===== src/rtl/cga_text_fetch.sv =====
// CGA text-mode fetch and serialiser.
// Fetches the character/attribute pair for each cell from VRAM, then the glyph
// row from the font ROM, and shifts out 8 IRGB pixels per cell. The next cell
// is prefetched while the current one is on screen.
// Ports:
//   clk, reset_n                 clock, async active-low reset
//   pixel_en                     pixel clock enable (never on consecutive clks)
//   line_start, start_addr       scanline start pulse and first VRAM address
//   row_addr                     glyph scanline within the character row
//   display_enable               active display area
//   blink_en, blink_phase        attr[7] blink vs. intensity, blink timer
//   pixel_addr/read/data         VRAM read port (data valid 1 clk later)
//   font_addr/font_data          font ROM port (data valid 1 clk later)
//   pix_color                    registered IRGB pixel
//   underrun                     sticky: a cell load found no prefetched data
module cga_text_fetch #(
   parameter int unsigned FONT_ROWS = 8
) (
   input  logic                            clk,
   input  logic                            reset_n,
   input  logic                            pixel_en,
   input  logic                            line_start,
   input  logic [13:0]                     start_addr,
   input  logic [$clog2(FONT_ROWS)-1:0]    row_addr,
   input  logic                            display_enable,
   input  logic                            blink_en,
   input  logic                            blink_phase,
   output logic [18:0]                     pixel_addr,
   output logic                            pixel_read,
   input  logic [7:0]                      pixel_data,
   output logic [7+$clog2(FONT_ROWS):0]    font_addr,
   input  logic [7:0]                      font_data,
   output logic [3:0]                      pix_color,
   output logic                            underrun
);

   localparam int unsigned ADDR_W  = 14;
   localparam int unsigned VADDR_W = 19;
   localparam int unsigned ROW_W   = $clog2(FONT_ROWS);
   localparam int unsigned FONT_W  = 8 + ROW_W;
   localparam int unsigned CNT_W   = 3;

   localparam logic [2:0] IDLE   = 3'd0;
   localparam logic [2:0] F_CHAR = 3'd1;
   localparam logic [2:0] F_ATTR = 3'd2;
   localparam logic [2:0] F_FONT = 3'd3;
   localparam logic [2:0] F_CAP  = 3'd4;
   localparam logic [2:0] READY  = 3'd5;

   logic [2:0]        state, state_nxt;
   logic [ADDR_W-1:0] fetch_addr;
   logic [7:0]        char_reg, attr_reg;
   logic [7:0]        pre_bits, pre_attr;
   logic [7:0]        shifter, cell_attr;
   logic [CNT_W-1:0]  bit_cnt;
   logic              shifter_valid;
   logic              load_c;

   // Colour of one pixel given its glyph bit and the cell attribute.
   function automatic logic [3:0] cell_colour(input logic px, input logic [7:0] attr,
                                              input logic ben, input logic bph);
      logic [3:0] bg;
      bg = ben ? {1'b0, attr[6:4]} : attr[7:4];
      if (ben && attr[7] && bph) return bg;
      return px ? attr[3:0] : bg;
   endfunction

   // A prefetched cell is consumed at the start of each displayed character.
   assign load_c = pixel_en && display_enable && !line_start &&
                   (bit_cnt == '0) && (state == READY);

   // Fetch FSM state register.
   always_ff @(posedge clk or negedge reset_n) begin
      if (!reset_n) state <= IDLE;
      else          state <= state_nxt;
   end

   // Next state and memory-port decode.
   always_comb begin
      state_nxt  = state;
      pixel_addr = '0;
      pixel_read = 1'b0;
      font_addr  = '0;
      case (state)
         F_CHAR: begin
            pixel_addr = VADDR_W'(fetch_addr);
            pixel_read = 1'b1;
            state_nxt  = F_ATTR;
         end
         F_ATTR: begin
            pixel_addr = VADDR_W'(fetch_addr + ADDR_W'(1));
            pixel_read = 1'b1;
            state_nxt  = F_FONT;
         end
         F_FONT: begin
            font_addr = FONT_W'({char_reg, row_addr});
            state_nxt = F_CAP;
         end
         F_CAP: begin
            font_addr = FONT_W'({char_reg, row_addr});
            state_nxt = READY;
         end
         READY:   if (load_c) state_nxt = F_CHAR;
         default: state_nxt = state;
      endcase
      if (line_start) state_nxt = F_CHAR;
   end

   // Fetch captures, shifter and pixel output.
   always_ff @(posedge clk or negedge reset_n) begin
      if (!reset_n) begin
         fetch_addr    <= '0;
         char_reg      <= '0;
         attr_reg      <= '0;
         pre_bits      <= '0;
         pre_attr      <= '0;
         shifter       <= '0;
         cell_attr     <= '0;
         bit_cnt       <= '0;
         shifter_valid <= 1'b0;
         pix_color     <= '0;
         underrun      <= 1'b0;
      end else begin
         if (state == F_ATTR) char_reg <= pixel_data;
         if (state == F_FONT) attr_reg <= pixel_data;
         if (state == F_CAP) begin
            pre_bits <= font_data;
            pre_attr <= attr_reg;
         end

         if (line_start) begin
            fetch_addr    <= start_addr;
            bit_cnt       <= '0;
            shifter_valid <= 1'b0;
            if (pixel_en) pix_color <= '0;
         end else if (pixel_en) begin
            if (!display_enable) begin
               pix_color <= '0;
            end else if (bit_cnt == '0) begin
               if (state == READY) begin
                  shifter       <= {pre_bits[6:0], 1'b0};
                  cell_attr     <= pre_attr;
                  shifter_valid <= 1'b1;
                  pix_color     <= cell_colour(pre_bits[7], pre_attr, blink_en, blink_phase);
                  bit_cnt       <= CNT_W'(1);
                  fetch_addr    <= fetch_addr + ADDR_W'(2);
               end else begin
                  // No data ready; an idle block (no line yet) is not an underrun.
                  pix_color <= '0;
                  if (state != IDLE) underrun <= 1'b1;
               end
            end else begin
               pix_color <= shifter_valid ?
                            cell_colour(shifter[7], cell_attr, blink_en, blink_phase) : 4'd0;
               shifter   <= {shifter[6:0], 1'b0};
               bit_cnt   <= bit_cnt + CNT_W'(1);
            end
         end
      end
   end

endmodule


===== config.mk =====
export PLATFORM = asap7
export DESIGN_NAME = cga_text_fetch
export DESIGN_NICKNAME = d
export VERILOG_FILES = /design/src/rtl/cga_text_fetch.sv
export SDC_FILE = /design/constraint.sdc
export NUM_CORES = 1
export LEC_CHECK = 0
export ABC_AREA = 1
export BUFFER_PORTS_ARGS = -buffer_cell BUFx2_ASAP7_75t_R
export CAP_MARGIN = 0
export CORE_MARGIN = 2
export CORE_UTILIZATION = 45
export CORNER = TC
export CTS_CLUSTER_SIZE = 30
export DETAILED_ROUTE_END_ITERATION = 6
export GPL_TIMING_DRIVEN = 0
export PLACE_DENSITY = 0.67
export SLEW_MARGIN = 20
export SYNTH_ARGS = -nofsm -noshare
export SYNTH_HDL_FRONTEND = slang
export SYNTH_SLANG_ARGS = --single-unit

===== constraint.sdc =====
# times in ps, capacitances in fF
create_clock -name clk -period 700 [get_ports clk]
set_input_delay 35 -clock clk [delete_from_list [all_inputs] [get_ports clk]]
set_output_delay 35 -clock clk [all_outputs]
set_load 2 [all_outputs]

## Word-level counts from Yosys, hierarchy flattened

Index checks and enable logic that the tools add are counted.
W data, S select, Z words.

- Output and inout bits: 36
- Input bits: 40
- Bits in registers: 74

- Reductions and logical operators: 24
- Eq/ne operators: 8
- Add/sub/neg operators: 3
- Bitwise gates (word level): 2
- Muxes and demuxes: 49

Operators by type and width:

| kind | number |
|---|---|
| $mux W14 | 5 |
| $mux W4 | 15 |
| $pmux W15 S2 | 1 |
| $mux W3 | 7 |
| $mux W1 | 17 |
| $mux W8 | 2 |
| $add A14 B1 Y15 const B | 1 |
| $pmux W3 S5 | 1 |
| $add A14 B2 Y14 const B | 1 |
| $mux W11 | 1 |
| $logic_and A1 B1 Y1 | 8 |
| $reduce_and A4 Y1 | 2 |
| $reduce_bool A2 Y1 | 4 |
| $eq A3 B2 Y1 const B | 2 |
| $eq A3 B3 Y1 const B | 2 |
| $reduce_and A6 Y1 | 1 |
| $reduce_bool A6 Y1 | 1 |
| $reduce_and A5 Y1 | 1 |
| $reduce_or A2 Y1 | 2 |
| $add A3 B1 Y3 const B | 1 |
| $eq A3 B1 Y1 const B | 1 |
| $logic_not A3 Y1 | 1 |
| $ne A3 B2 Y1 const B | 1 |
| $ne A3 B3 Y1 const B | 1 |
| other kinds (6) | 7 |

## Depth between registers and ports, before layout

Gate-level depths: netlist (run 1).

- Word-level depth: 14
- Mapped depth: 9
- Mapped depth without buffers: 8

## Worst setup path after synthesis (run 1)

Ideal clock, no wire load.

- Path kind: reg2out
- Start: reg state[0]
- End: out pixel_addr[7]
- Setup slack: 417.1 ps
- Buffers on the path: 0
- Cell stages (with the launch flop): 7
- Arrival time: 247.9 ps
- Cells stage by stage: DFFASRHQNx1 INVx1 AND3x1 INVx1 AND2x2 AND2x2 OAI21x1

- Word-level cells in the longest chain between the ends: 2

Ends and longest elaborated chain:

| element | line | text |
|---|---|---|
| start: declaration | 50 | `logic [2:0] state, state_nxt;` |
| start signal: assignment | 75 | `else state <= state_nxt;` |
| $eq A3 B2 Y1 / $eq A3 B1 Y1 (equally long branches) | 84 | `case (state)` |
| $pmux W15 S2 * | 84 |  |
| end: declaration | 28 | `output logic [18:0] pixel_addr,` |

Mark *: on every way between the ends. The rest lies on a longest branch, timed or not.

## Worst setup path in the final report (run 1)

Ends and elaborated chain as after synthesis.

==> flow_metrics.py, run 1 <==
metrics = {
    "status": {
        "status": "complete, no violations",
    },
    "layout": {
        "design_area_um2": 82.3,
        "num-fill-cells": 834,
        "utilization_pct": 57.3,
        "top_register": "fetch_addr",
        "area_growth_pct": 23.3,
        "largest_register_ffs": 14,
        "post_route_cells_drive_above_1_share_pct": 29.1,
        "antenna_cells": 0,
        "layout.nets": 722,
    },
    "synthesis": {
        "synth-main-ff-cell": "DFFASRHQNx1",
        "synth_comb_area_leader": "simple AND/OR/NAND/NOR gates",
        "synth-seq-cells": 73,
        "synth_seq_area_share_pct": 41.5,
        "synthSimpleGateAreaFrac_pct": 27.5,
        "syn-instance-count": 494,
        "synth_area_um2": 66.7,
        "synthXorXnorAreaFrac_pct": 1.44,
        "synth.distinct_cells": 34,
        "synthAdderAreaFrac_pct": 0,
        "yosysWarningCount": 1,
        "synth.avg_cell_area_um2": 0.135,
        "synth_compound_area_share_pct": 22.3,
        "async_flop_share_pct": 100,
    },
    "timing": {
        "finalHoldViolations": 0,
        "setup_violations": 0,
        "min_period_ps": 402,
        "worst_pin_slew_ps": 101,
        "finClkSkew_ps": 4.29,
        "finalCritPeriodShare_pct": 57.4,
        "final.setup.tns_ps": 0,
        "slew_headroom_pct": 68.3,
        "max_freq_ghz": 2.49,
        "rsz0062_at_grt": "no",
        "drv_slew": 0,
    },
    "global_routing": {
        "grt_pass1_wl_um": 2360,
        "grt_max_degree": 38,
        "grt_pass1_vias": 4671,
        "grt_usage_pct": 6.92,
        "grt-ovfl-total": 0,
    },
    "critical_path": {
        "rr_worst_depth": 7,
        "startpoint": "state[0]",
        "cp_max_fo": 6,
        "r2r_slack_ps": 391,
        "cp-start-kind": "flip-flop",
        "criticalPathCategory": "flip-flop to output pin",
        "cp_cell_sequence": "INVx1 -> AND3x1 -> INVx1 -> AND2x2 -> AND2x2 -> OAI21x1 -> BUFx2",
        "r2r_end": "fetch_addr[2]",
        "crit_path_end_kind": "output pin",
        "critPathArrivalTime_ps": 367,
        "critical_path_required_ps": 665,
        "cpMaxStageDelayCell": "DFFASRHQNx1",
        "worstReg2RegStart": "bit_cnt[0]",
        "critPathMaxStageDelay_ps": 82,
    },
    "worst_hold_path": {
        "hp-class": "input pin to flip-flop",
        "hp-start": "start_addr[8]",
        "hold_end": "fetch_addr[8]",
        "min_path_cells": 4,
    },
    "floorplan": {
        "num_rows": 44,
        "die_area_um2": 262,
        "start_util_pct": 46.4,
        "fp.dieH_um": 16.2,
        "io-pin-count": 76,
        "core_area_um2": 144,
        "die_x_um": 16.2,
    },
    "placement": {
        "port_buffers": 71,
        "hpwlAfterDp_um": 1130,
        "place_congestion": 0.565,
        "placed_cell_area_um2": 78.4,
    },
    "cts": {
        "clock_sinks": 73,
        "cts_buffers": 9,
        "h-tree-depth": 3,
        "cts_resized": 0,
        "clockBufferDepth": 2,
        "path_clk_slew_ps": 25,
        "cts_setup_buffers": 0,
        "cts-root-buf": "BUFx4",
        "cts_tree": "done",
        "insertion_delay_ps": 65,
    },
    "detailed_routing": {
        "drt_iter0_drc": 74,
        "drtAntennaViolNets": 0,
        "vias": 4847,
        "wl_per_cell_um": 1.89,
        "drc_errors": 0,
        "routed_wl_um": 1470,
        "viasPerCell": 6.25,
        "first_pass_iters": 4,
    },
    "job": {
        "maxCapViolations": 0,
    },
    "pwr": {
        "power.density_mw_per_mm2": 6660,
        "power_mw": 0.548,
        "peakVddDrop_mv": 1.58,
        "leakage_nw": 58.3,
    },
}
logic make-up (layout without fill, tap and decap cells):
logic type	count (synthesis)	count (layout)
and+or+nand+nor	189	189
AOI/OAI and AO/OA	144	144
buffers and inverters	80	198
DFF	73	73
xor gates and xnor gates	6	6
other	2	77
cells in the final DEF (no fill, tap or decap), drive strengths merged, types with 14 or more instances in the layout:
cell       count
NAND2         56
INV           58
OAI21         36
AO21          67
OA21          17
NOR2          90
AOI21         14
AND2          15
BUF          140
DFFASRHQN     73
TIEHI         73
critical path: cells and delay by family (launching register included):
kind	cells	cell delay (ps)
buffers and inverters	3	96
DFF	1	82
and+or+nand+nor	3	111
AOI/OAI and AO/OA	1	12
cell type report:
class                      count  area (um2)  share of cell area [%]
sequential                    73        27.7                    33.6
inverter                      57        2.60                    3.15
timing repair buffer         102        7.95                    9.65
buffer                        23        2.22                    2.69
multi-input combinational    339        34.2                    41.5
tie                           77        3.37                    4.09
clock buffer                  15        1.69                    2.05
tap                           88        2.57                    3.12
clock inverter                 1      0.0875                   0.106
cells in the mapped netlist (2+ instances only):
library cell / number / area [um2]
NOR2x1: 87 / 7.61
DFFASRHQNx1: 73 / 27.7
AO21x1: 66 / 5.77
INVx1: 51 / 2.23
NAND2x1: 51 / 4.46
OAI21x1: 36 / 4.20
OA21x2: 17 / 1.74
AND2x2: 14 / 1.22
AOI21x1: 14 / 1.63
BUFx2: 12 / 0.875
NAND3x1: 7 / 1.12
AND3x1: 6 / 0.525
AOI22x1: 6 / 0.875
XOR2x2: 6 / 0.962
BUFx3: 5 / 0.437
BUFx6f: 5 / 0.729
INVx2: 5 / 0.292
NAND2x2: 5 / 0.729
NOR3x1: 5 / 0.802
NOR2x2: 3 / 0.437
OAI22x1: 3 / 0.437
OR3x1: 3 / 0.262
OR2x2: 2 / 0.175
OR2x4: 2 / 0.233
power by group:
group,switching (mW),internal (mW),leakage (nW)
clock,0.0421,0.0433,2.17
combinational,0.142,0.114,43.8
sequential,0.0372,0.169,12.4
worst max path at each step:
stage               endpoint  slack (ps)
2_1_floorplan  pixel_addr[7]         417
3_3_place_gp   pixel_addr[7]         370
3_5_place_dp   pixel_addr[7]         368
4_1_cts        pixel_addr[7]         295
5_1_grt        pixel_addr[7]         283
6_report       pixel_addr[7]         298
routing by layer:
| metal | wire [um] | global-route usage (%) | share of wire, % |
|---|---|---|---|
| M2 | 570 | 15.2 | 39 |
| M3 | 726 | 14.2 | 50 |
| M4 | 112 | 1.98 | 7.6 |
| M5 | 57 | 2.26 | 3.9 |
| M6 | 0 | 0 | 0 |
| M7 | 0 | 0 | 0 |
per-stage QoR:
| stage | std cells | setup WS, ps | hold WS [ps] |
|---|---|---|---|
| 2_1_floorplan | 569 | 417 | 13.8 |
| 3_3_place_gp | 728 | 370 | 56.7 |
| 3_5_place_dp | 730 | 368 | 37.5 |
| 4_1_cts | 772 | 295 | 0.303 |
| 5_1_grt | 775 | 283 | 1.66 |
| 6_report | 775 | 298 | 3.61 |
repair_timing:
item | 4_1_cts | 5_1_grt
endpoints found under the setup margin | 0 | 0
hold buffers | 26 | 3
endpoints found under the hold margin | 42 | 3
(Power assumes the default switching activity.)
==> inputs of run 2 (changes only) <==
- ABC_AREA: 1 -> 0
- PLACE_DENSITY: 0.67 -> 0.7
- clock period: 700 -> 360 ps (I/O delays scaled with it)
==> flow_metrics.py, run 2 <==
metrics = {
    "detailed_routing": {
        "viasPerCell": 6.82,
        "first_pass_iters": 4,
        "routed_wl_um": 1530,
        "drt_iter0_drc": 155,
        "drc_errors": 0,
        "drtAntennaViolNets": 0,
        "wl_per_cell_um": 2.01,
        "vias": 5181,
    },
    "timing": {
        "setup_violations": 0,
        "max_freq_ghz": 2.81,
        "finalCritPeriodShare_pct": 98.9,
        "slew_headroom_pct": 76.5,
        "finClkSkew_ps": 5.30,
        "rsz0062_at_grt": "yes",
        "drv_slew": 0,
        "min_period_ps": 356,
        "finalHoldViolations": 0,
        "worst_pin_slew_ps": 75.1,
        "final.setup.tns_ps": 0,
    },
    "floorplan": {
        "start_util_pct": 46.3,
        "fp.dieH_um": 15.9,
        "io-pin-count": 76,
        "num_rows": 43,
        "die_x_um": 15.9,
        "core_area_um2": 137,
        "die_area_um2": 252,
    },
    "worst_hold_path": {
        "hp-class": "input pin to flip-flop",
        "hold_end": "pre_bits[4]",
        "min_path_cells": 4,
        "hp-start": "font_data[4]",
    },
    "cts": {
        "clockBufferDepth": 2,
        "clock_sinks": 73,
        "path_clk_slew_ps": 26,
        "cts_buffers": 9,
        "insertion_delay_ps": 65,
        "cts_tree": "done",
        "h-tree-depth": 3,
        "cts-root-buf": "BUFx4",
    },
    "layout": {
        "design_area_um2": 83.1,
        "antenna_cells": 0,
        "layout.nets": 710,
        "post_route_cells_drive_above_1_share_pct": 42.7,
        "area_growth_pct": 30.8,
        "layout_common_cells": "BUFx2, DFFASRHQNx1, TIEHIx1, AO21x1, NOR2x1",
        "num-fill-cells": 741,
        "final_common_cell": "BUFx2",
        "largest_register_ffs": 14,
        "top_register": "fetch_addr",
    },
    "placement": {
        "port_buffers": 71,
        "place_congestion": 0.564,
        "placed_cell_area_um2": 75.2,
        "hpwlAfterDp_um": 1110,
    },
    "pwr": {
        "peakVddDrop_mv": 3.76,
        "power.share.clock_pct": 18.7,
        "power.density_mw_per_mm2": 11000,
        "intPower_mw": 0.605,
        "pwr-share-seq_pct": 44.9,
        "sw_frac_of_total_pct": 34.0,
        "power_switching_mw": 0.312,
        "leakage_nw": 61.8,
        "p_comb_share_pct": 36.5,
    },
    "synthesis": {
        "yosysMostFrequentCell": "DFFASRHQNx1",
        "synthSimpleGateAreaFrac_pct": 22.5,
        "synth.avg_cell_area_um2": 0.145,
        "syn-instance-count": 437,
        "synth_compound_area_share_pct": 25.9,
        "synth-seq-cells": 73,
        "synthTopCellsByCount": "DFFASRHQNx1, AO21x1, NOR2x1",
        "synth_area_um2": 63.6,
        "synth.distinct_cells": 39,
        "synth_top_area_cell": "DFFASRHQNx1",
        "synth_comb_area_leader": "compound AO/OA/AOI/OAI gates",
        "ys_top_cells_by_area": "DFFASRHQNx1, AO21x1, NOR2x1",
        "async_flop_share_pct": 100,
        "synthAdderAreaFrac_pct": 0,
        "synthXorXnorAreaFrac_pct": 1.26,
        "yosys.area.top_type_share_pct": 43.5,
        "synth_seq_area_share_pct": 43.5,
        "yosysWarningCount": 1,
        "synth-main-ff-cell": "DFFASRHQNx1",
    },
    "global_routing": {
        "grt_usage_pct": 7.43,
        "top_usage_layer": "M2",
        "grt-ovfl-total": 0,
        "grtUsagem4_pct": 3.22,
        "grt_max_degree": 31,
        "grt_use_m2_pct": 16.1,
        "grt_pass1_vias": 4730,
        "m3_usage_pct": 14.6,
        "grt_pass1_wl_um": 2390,
    },
    "critical_path": {
        "critPathArrivalTime_ps": 338,
        "worstReg2RegStart": "bit_cnt[2]",
        "criticalPathCategory": "flip-flop to output pin",
        "r2r_end": "pix_color[2]",
        "crit_path_end_kind": "output pin",
        "cp_max_fo": 10,
        "cp-start-kind": "flip-flop",
        "r2r_slack_ps": 49,
        "rr_worst_depth": 6,
        "critical_path_required_ps": 342,
    },
    "status": {
        "status": "complete, no violations",
    },
    "job": {
        "maxCapViolations": 0,
    },
}
run 2: worst max-delay path by stage:
stage / start / end / slack [ps] / depth (start not counted)
final: fetch_addr[4] / pixel_addr[8] / 4 / 7
after global routing: fetch_addr[4] / pixel_addr[8] / -8 / 7
after CTS: fetch_addr[2] / pixel_addr[8] / 0.03 / 8
after detailed placement: fetch_addr[2] / pixel_addr[8] / 54 / 8
after global placement: fetch_addr[2] / pixel_addr[8] / 54 / 8
after floorplan: state[0] / pix_color[2] / 84 / 6
run 2: critical path: stages (launching register included):
cell         delay [ps]
DFFASRHQNx1          74
OR4x1                46
BUFx6f               22
BUFx12f              19
OR5x1                55
AOI21x1              18
OAI22x1              14
BUFx3                22
run 2: repair_timing:
action | CTS | global route
setup buffers | 4 | 6
endpoints found under the hold margin | 85 | 2
hold buffers | 62 | 2
resized for setup | 10 | 9
endpoints found under the setup margin | 20 | 22
pin swaps | 1 | 3
run 2: per-layer routing:
metal | part of all wire [%] | wire length [um]
M5 | 4.3 | 66
M3 | 48 | 737
M6 | 0 | 0
M2 | 35 | 535
M7 | 0 | 0
M4 | 12 | 190
run 2: cell families (layout without fill, tap and decap cells):
logic type                after synthesis  in the layout
DFF                                    73             73
AOI/OAI and AO/OA                     142            142
and+or+nand+nor                       151            151
other                                   2             77
xor gates and xnor gates                5              5
buffers and inverters                  64            226
run 2: cell type report:
type | count | area [um2] | share of cell area [%]
timing repair buffer | 147 | 11.4 | 13.7
multi-input combinational | 298 | 31.7 | 38.1
tap | 86 | 2.51 | 3.02
inverter | 27 | 1.24 | 1.49
clock buffer | 14 | 1.72 | 2.07
buffer | 37 | 3.44 | 4.14
sequential | 73 | 27.7 | 33.3
clock inverter | 1 | 0.0875 | 0.105
tie | 77 | 3.37 | 4.05
run 2: per-stage QoR:
stage	worst slack, ps	instances	total power [mW]	hold WS, ps	utilization (%)
after detailed placement	53.6	671	0.731	22.2	54.8
final	4.03	760	0.918	6.15	60.5
after global routing	-8.38	760	0.949	1.53	60.5
after floorplan	83.5	512	0.665	-3.16	-
after global placement	53.8	669	0.724	43.1	54.3
after CTS	0.0271	752	0.914	1.81	59.9
run 2: power groups by stage:
stage          clock network [mW]  registers [mW]  logic, mW
3_3_place_gp                    0           0.418      0.306
6_report                    0.171           0.412      0.335
5_1_grt                     0.180           0.417      0.351
3_5_place_dp                    0           0.419      0.312
2_1_floorplan                   0           0.408      0.257
4_1_cts                     0.173           0.412      0.330
